`src/rtl/counter_bank.sv`:
```
// Bank of CH independent prescaled event counters with wrap/saturate modes,
// sticky per-channel overflow and a registered single-channel read port.
module counter_bank #(
  parameter  int CH      = 4,
  parameter  int WIDTH   = 64,
  parameter  int PW      = 8,
  parameter  int DEF_DIV = 1,
  localparam int CW      = (CH > 1) ? $clog2(CH) : 1
) (
  input  logic                  Clk,
  input  logic                  Reset_n,
  input  logic                  En,
  input  logic [CW-1:0]         Sel,
  input  logic                  Clr,
  input  logic                  Cfg_we,
  input  logic [PW-1:0]         Cfg_div,
  input  logic                  Cfg_sat,
  input  logic [CW-1:0]         Rd_sel,
  output logic [WIDTH-1:0]      Rd_count,
  output logic                  Rd_ovf,
  output logic [CH*WIDTH-1:0]   Count_all,
  output logic [CH-1:0]         Ovf
);

  logic [WIDTH-1:0] count_r [CH];
  logic [PW-1:0]    pre_r   [CH];
  logic [PW-1:0]    div_r   [CH];
  logic [CH-1:0]    sat_r;
  logic [CH-1:0]    ovf_r;

  logic [CH-1:0]    sel_hit_s;
  logic [PW-1:0]    last_pre_s [CH];
  logic [WIDTH-1:0] rd_count_s;
  logic             rd_ovf_s;

  // Channel decode and terminal prescale value (a divisor of 0 behaves as 1).
  always_comb begin
    sel_hit_s = '0;
    for (int i = 0; i < CH; i++) begin
      sel_hit_s[i] = (Sel == CW'(i));
      if (div_r[i] == {PW{1'b0}}) begin
        last_pre_s[i] = {PW{1'b0}};
      end else begin
        last_pre_s[i] = div_r[i] - {{(PW-1){1'b0}}, 1'b1};
      end
    end
  end

  // Read-port mux; an out-of-range Rd_sel matches no channel and yields zero.
  always_comb begin
    rd_count_s = {WIDTH{1'b0}};
    rd_ovf_s   = 1'b0;
    for (int i = 0; i < CH; i++) begin
      if (Rd_sel == CW'(i)) begin
        rd_count_s = count_r[i];
        rd_ovf_s   = ovf_r[i];
      end else begin
        rd_count_s = rd_count_s;
        rd_ovf_s   = rd_ovf_s;
      end
    end
  end

  // Per-channel state update with priority Clr > Cfg_we > En.
  always_ff @(posedge Clk or negedge Reset_n) begin
    if (!Reset_n) begin
      for (int i = 0; i < CH; i++) begin
        count_r[i] <= {WIDTH{1'b0}};
        pre_r[i]   <= {PW{1'b0}};
        div_r[i]   <= PW'(DEF_DIV);
      end
      sat_r <= {CH{1'b0}};
      ovf_r <= {CH{1'b0}};
    end else begin
      for (int i = 0; i < CH; i++) begin
        if (sel_hit_s[i] && Clr) begin
          count_r[i] <= {WIDTH{1'b0}};
          pre_r[i]   <= {PW{1'b0}};
          ovf_r[i]   <= 1'b0;
        end else if (sel_hit_s[i] && Cfg_we) begin
          div_r[i] <= Cfg_div;
          sat_r[i] <= Cfg_sat;
          pre_r[i] <= {PW{1'b0}};
        end else if (sel_hit_s[i] && En) begin
          if (pre_r[i] == last_pre_s[i]) begin
            pre_r[i] <= {PW{1'b0}};
            if (count_r[i] == {WIDTH{1'b1}}) begin
              ovf_r[i] <= 1'b1;
              if (!sat_r[i]) begin
                count_r[i] <= {WIDTH{1'b0}};
              end
            end else begin
              count_r[i] <= count_r[i] + {{(WIDTH-1){1'b0}}, 1'b1};
            end
          end else begin
            pre_r[i] <= pre_r[i] + {{(PW-1){1'b0}}, 1'b1};
          end
        end
      end
    end
  end

  // Registered read port: captures the selected channel as held before the edge.
  always_ff @(posedge Clk or negedge Reset_n) begin
    if (!Reset_n) begin
      Rd_count <= {WIDTH{1'b0}};
      Rd_ovf   <= 1'b0;
    end else begin
      Rd_count <= rd_count_s;
      Rd_ovf   <= rd_ovf_s;
    end
  end

  for (genvar g = 0; g < CH; g++) begin : g_out
    assign Count_all[g*WIDTH +: WIDTH] = count_r[g];
  end
  assign Ovf = ovf_r;

endmodule

```
`config.mk`:
```
export PLATFORM = asap7
export DESIGN_NAME = counter_bank
export DESIGN_NICKNAME = d
export VERILOG_FILES = /design/src/rtl/counter_bank.sv
export SDC_FILE = /design/constraint.sdc
export NUM_CORES = 1
export LEC_CHECK = 0
export ABC_AREA = 1
export BUFFER_PORTS_ARGS = -buffer_cell BUFx2_ASAP7_75t_R
export CAP_MARGIN = 20
export CORE_AREA = 0.8 0.8 37.3 33.8
export CORNER = BC
export CTS_CLUSTER_DIAMETER = 50
export DETAILED_ROUTE_END_ITERATION = 10
export DIE_AREA = 0 0 38.1 34.6
export PLACE_DENSITY = 0.57
export SETUP_SLACK_MARGIN = 20.0
export SLEW_MARGIN = 30
export SYNTH_ARGS = -nofsm -noshare
export SYNTH_HDL_FRONTEND = slang
export SYNTH_SLANG_ARGS = --single-unit
```
`constraint.sdc`:
```
# times in ps, capacitances in fF
create_clock -name Clk -period 860 [get_ports Clk]
set_clock_uncertainty 20 [all_clocks]
set_input_delay 172 -clock Clk [delete_from_list [all_inputs] [get_ports Clk]]
set_output_delay 172 -clock Clk [all_outputs]
set_load 1 [all_outputs]
```
==> run summary, run 1 <==
status: finished, final reports clean
unrepaired setup endpoints after global routing: false
Rel. slew slack: 23.6%
share of cells above drive strength 1: 18.5%
Max Cap Viol: 0
Die Y: 34.6 µm
CTS tree: built
Starting Density: 39.5%
worst slew pin tran: 245 ps
simple-gate share of the synthesized area: 38.3%
DIE AREA: 1320 µm²
Die W: 38.1 µm
htree depth: 1
f_max: 1950 MHz
sequential power share: 34.2%
wire per inst: 2.87 µm
Seq cells post-synth: 393
Detail Placement HPWL: 10500 µm
Final #Nets: 4406
main flop type after synthesis: DFFASRHQNx1
vias per std cell: 7.53
post-synth cell types: 39
WL M4: 1410 µm
Worst Path Arrival: 563 ps
crit start category: register
CTS max path bufs: 3
setup_tns: 0 ps
Post-Syn Area per Cell: 0.126 µm²
Synth Cell Area: 474 µm²
maximum fanout along the worst path: 43
post-synthesis async set-or-reset flop share: 100%
xor-xnor portion of the synthesized cell area: 3.45%
via count: 35500
sw frac: 39.5%
Pleak: 0.275 µW
M3 WL: 6540 µm
Setup Viol. Count Final: 0
part of the Yosys area used for sequential elements: 31.4%
Peak VDD IR: 1.71 mV
Std-Cell Rows: 122
Post-synth top cells: NAND2x1, INVx1, NOR2x1, DFFASRHQNx1, NAND3x1
grt total ovfl: 0
drt initial violations: 768
Core ar.: 1200 µm²
fraction of the mapped netlist area in adder cells: 0%
Antenna diodes: 0
vias in the first global route: 30900
global-route wire length before repair: 19400 µm
Tot GR Track Use: 12.0%
most numerous cell in the Yosys netlist: NAND2x1
cell taking the most area after synthesis: DFFASRHQNx1
I/O Pins: 343
count of final hold-check violations: 0
Crit. End Element: register
Clk pwr share: 32.4%
CTS clk-pin slew, worst paths: 14 ps
hold crit path type: reg2reg
root buffer cell: BUFx8
worst path required time: 909 ps
Setup Fix Bufs, Post-CTS: 0
antenna viol nets, final: 0
Crit Path Class: reg2reg
WL M2: 5270 µm
Port Buf Inserts: 342
complex-gate fraction of the synthesized area: 18.5%
Comb power frac: 33.4%
worst-skew pair later-pin latency: 79 ps
clk sink count: 393
Max Slew Vio Count: 0
P_int: 1070 µW
main combinational cell family by area after synthesis: simple AND/OR/NAND/NOR gates
sw power: 697 µW
Synth area leaders: DFFASRHQNx1, NAND2x1, NAND3x1
1st-pass router iterations: 4
Synth Instances: 3767
post-CTS sizing: 0
# DRC: 0
RD Place Congestion: 0.580
Synth top area share: 31.4%
post-layout power: 1760 µW
area grow syn2layout: 10.6%
largest net degree at the start of global routing: 97
fin crit period: 514 ps
Final Cycle Share: 59.8%
final WL: 13500 µm
# hold bufs at CTS: 0
total CTS buffers: 24
Pwr Density: 3360 nW/µm²
Warnings, synthesis: 1
==> placed cells by master (no fill, tap or decap), types with 91 or more instances in the layout <==
cell,Yosys,routed
BUFx2,108,343
TIEHIx1,1,393
OAI21x1,274,274
NAND2x1,677,677
DFFASRHQNx1,393,393
NAND3x1,278,278
AOI21x1,114,114
OA21x2,91,91
XOR2x2,95,95
AND3x1,212,211
AO21x1,158,158
INVx1,527,527
NOR2x1,400,400
==> state kept, by name, summed over array words and instances (netlist names) <==
register and flops:
sat_r 4, div_r 32, Rd_count 64, Ovf 4
pre_r 32, Rd_ovf 1, Count_all 256
==> final timing paths <==
check | start | to | cells past startpoint | slack [ps]
max in group asynchronous | Reset_n | div_r[24]$_DFFE_PN1P_ | 3 | 573
min reg2reg | Ovf[1]$_DFFE_PN0P_ | Ovf[1]$_DFFE_PN0P_ | 1 | 20
min | Ovf[1]$_DFFE_PN0P_ | Ovf[1]$_DFFE_PN0P_ | 1 | 20
min in group asynchronous | Reset_n | Rd_count[52]$_DFF_PN0_ | 1 | 78
max | Count_all[128]$_DFFE_PN0P_ | Count_all[176]$_DFFE_PN0P_ | 11 | 346
max reg2reg | Count_all[128]$_DFFE_PN0P_ | Count_all[176]$_DFFE_PN0P_ | 11 | 346
==> metrics by stage <==
| stage | setup slack (ps) | instance area [µm²] | cells | util [%] | hold slack (ps) |
|---|---|---|---|---|---|
| 2_1_floorplan | 453 | 492 | 4159 | - | 18.3 |
| 3_3_place_gp | 291 | 513 | 4661 | 42.7 | 19.6 |
| 3_5_place_dp | 289 | 513 | 4662 | 42.7 | 19.8 |
| 4_1_cts | 349 | 523 | 4706 | 43.5 | 20.0 |
| 5_1_grt | 331 | 525 | 4712 | 43.7 | 21.5 |
| 6_report | 346 | 525 | 4712 | 43.7 | 19.9 |
==> area by class of cell <==
class | count | area (µm²)
inverters | 535 | 23.5
multi-input cells | 2661 | 286
tie cells | 393 | 17.2
fillers | 6574 | 676
flip-flops and latches | 393 | 149
clock inverters | 12 | 1.30
repair buffers | 380 | 30.5
clock buffers | 32 | 8.63
well taps | 306 | 8.92
==> cell families (layout without fill, tap and decap cells) <==
logic type | after synthesis | after routing
compound gates | 775 | 775
xor+xnor | 102 | 102
buf+inv | 712 | 959
flops | 393 | 393
other cells | 1 | 393
simple gates | 1784 | 1784
==> power by group through the flow <==
stage / Combinational, µW / Sequential [µW] / Clock, µW
after floorplan: 501 / 594 / 0
after global placement: 583 / 615 / 0
after detailed placement: 585 / 615 / 0
after CTS: 586 / 604 / 577
after global routing: 617 / 608 / 598
final: 590 / 604 / 571
==> worst max-delay path, cell delays in order, from the launching register on <==
cell	delay [ps]
DFFASRHQNx1	52
NOR2x1	21
NAND2x1	32
NOR2x2	24
NAND3x1	22
NOR2x1	28
NAND2x1	34
OR4x2	72
INVx3	85
BUFx3	53
OAI21x1	23
NAND2x1	8
==> routing by layer <==
metal / vias up / part of all wire [%] / track usage, %
M7: - / 0 / 0
M6: 0 / 0 / 0
M5: 0 / 2.1 / 1.47
M4: 284 / 10 / 3.45
M3: 1886 / 48 / 24.5
M2: 20300 / 39 / 29.0
M1: 13000 / - / -
Note: power is estimated with default switching activity, not from simulation.
==> run 2: changes to the inputs <==
==> constraint.sdc (replaced) <==
# times in ps, capacitances in fF
create_clock -name Clk -period 530 [get_ports Clk]
set_clock_uncertainty 20 [all_clocks]
set_input_delay 106 -clock Clk [delete_from_list [all_inputs] [get_ports Clk]]
set_output_delay 106 -clock Clk [all_outputs]
set_load 1 [all_outputs]
==> run 2 against run 1 <==
Compared with the run above: via count is 0.80% higher; worst hold slack worse by 12 ps; non-clock buffer count is 14 higher; combinational power is 62% higher; largest cell class unchanged; highest routed layer is now M7.
==> run summary, run 2 (synthesized netlist as in run 1, its figures left out) <==
Crit Path Class: reg2reg
most used cell, CP: NAND2x1
global-route wire length before repair: 19500 µm
total CTS buffers: 25
via count: 35800
share of cells above drive strength 1: 18.7%
Final #Nets: 4421
CTS tree: built
vias per std cell: 7.57
Max Slew Vio Count: 0
hold crit path type: in2async
commonest non-fill, non-tap cell in the layout: NAND2x1
Setup Viol. Count Final: 0
Core ar.: 1200 µm²
Worst Path Arrival: 497 ps
Largest register FFs: 256
RD Place Congestion: 0.604
# hold bufs at CTS: 0
1st-pass router iterations: 6
root buffer cell: BUFx8
maximum fanout along the worst path: 25
clk sink count: 393
status: finished, final reports clean
final WL: 13600 µm
grt total ovfl: 0
Antenna diodes: 0
CTS max path bufs: 3
Pwr Density: 5460 nW/µm²
crit start category: register
CP max-delay cell: OR4x2
f_max: 2230 MHz
Detail Placement HPWL: 10600 µm
htree depth: 1
setup_tns: 0 ps
wire per inst: 2.88 µm
FF-to-FF path depth: 11
count of final hold-check violations: 0
# DRC: 0
post-CTS sizing: 0
Rel. slew slack: 34.1%
DIE AREA: 1320 µm²
Max Cap Viol: 0
Filler Cell Count: 6386
Die Y: 34.6 µm
Std-Cell Rows: 122
worst-skew pair later-pin latency: 80 ps
WL M2: 5310 µm
CTS clk-pin slew, worst paths: 17 ps
fin crit period: 449 ps
most frequent cells in the layout: NAND2x1, INVx1, NOR2x1
Final Cycle Share: 84.7%
CP cell instances: NOR2x1, NAND2x1, NOR2x2, NAND3x1, NOR2x1, NAND2x1, OR4x2, INVx3, BUFx3, OAI21x1, NAND2x1
largest net degree at the start of global routing: 77
Setup Fix Bufs, Post-CTS: 0
Die W: 38.1 µm
FF-to-FF Start: Count_all[129]$_DFFE_PN0P_
Starting Density: 39.5%
reg2reg end: Count_all[153]$_DFFE_PN0P_
I/O Pins: 343
Tot GR Track Use: 12.1%
critical path's largest stage delay: 51 ps
WL M4: 1420 µm
drt initial violations: 652
worst slew pin tran: 211 ps
Pleak: 0.276 µW
worst path required time: 578 ps
unrepaired setup endpoints after global routing: false
vias in the first global route: 30800
antenna viol nets, final: 0
M3 WL: 6550 µm
Reg2Reg Setup Slack: 81 ps
area grow syn2layout: 10.7%
DP Area: 514 µm²
Peak VDD IR: 2.84 mV
post-route design area: 525 µm²
Port Buf Inserts: 342
Crit. End Element: register
==> run 2: layout make-up <==
class	instances	area, µm²	share of cell area [%]
clock buffers	33	8.94	1.70
well taps	306	8.92	1.70
repair buffers	394	30.8	5.86
clock inverters	10	1.37	0.261
multi-input cells	2661	286	54.4
inverters	535	23.5	4.48
tie cells	393	17.2	3.27
flip-flops and latches	393	149	28.4
==> run 2: through the flow <==
stage	utilization [%]	total power (µW)	cells	worst slack, ps	hold slack, ps
2_1_floorplan	-	1780	4159	189	18.3
3_3_place_gp	42.8	1950	4680	103	19.5
3_5_place_dp	42.8	1950	4680	98.1	19.9
4_1_cts	43.7	2890	4723	88.8	3.36
5_1_grt	43.8	2970	4725	66.5	2.95
6_report	43.8	2870	4725	80.8	7.49
==> run 2: critical path: cells and delay by family, from the launching register on <==
kind | cells | cell delay [ps]
AO/OA/AOI/OAI | 1 | 18
flip-flops | 1 | 50
buffers and inverters | 2 | 99
AND/OR/NAND/NOR | 8 | 217
==> run 2: per-layer routing <==
layer	track usage, %	vias up	share of wire (%)
M7	0	-	0.0073
M2	29.4	20400	39
M3	24.4	2038	48
M1	-	13000	-
M5	1.77	2	2.5
M4	3.49	277	10
M6	0	2	0
==> run 2: worst max path at each step <==
stage	start	to	slack [ps]	cells after the start
finish	Count_all[129]$_DFFE_PN0P_	Count_all[153]$_DFFE_PN0P_	81	11
global route	Count_all[129]$_DFFE_PN0P_	Count_all[153]$_DFFE_PN0P_	66	11
CTS	Count_all[129]$_DFFE_PN0P_	Count_all[153]$_DFFE_PN0P_	89	11
detailed placement	Count_all[129]$_DFFE_PN0P_	Count_all[129]$_DFFE_PN0P_	98	11
global placement	Count_all[128]$_DFFE_PN0P_	Count_all[155]$_DFFE_PN0P_	103	11
floorplan	Sel[1]	Count_all[116]$_DFFE_PN0P_	189	11
==> run 2: power breakdown <==
part | total (µW) | internal, µW | switching [µW]
clock network | 936 | 488 | 448
logic | 953 | 400 | 552
registers | 979 | 851 | 128
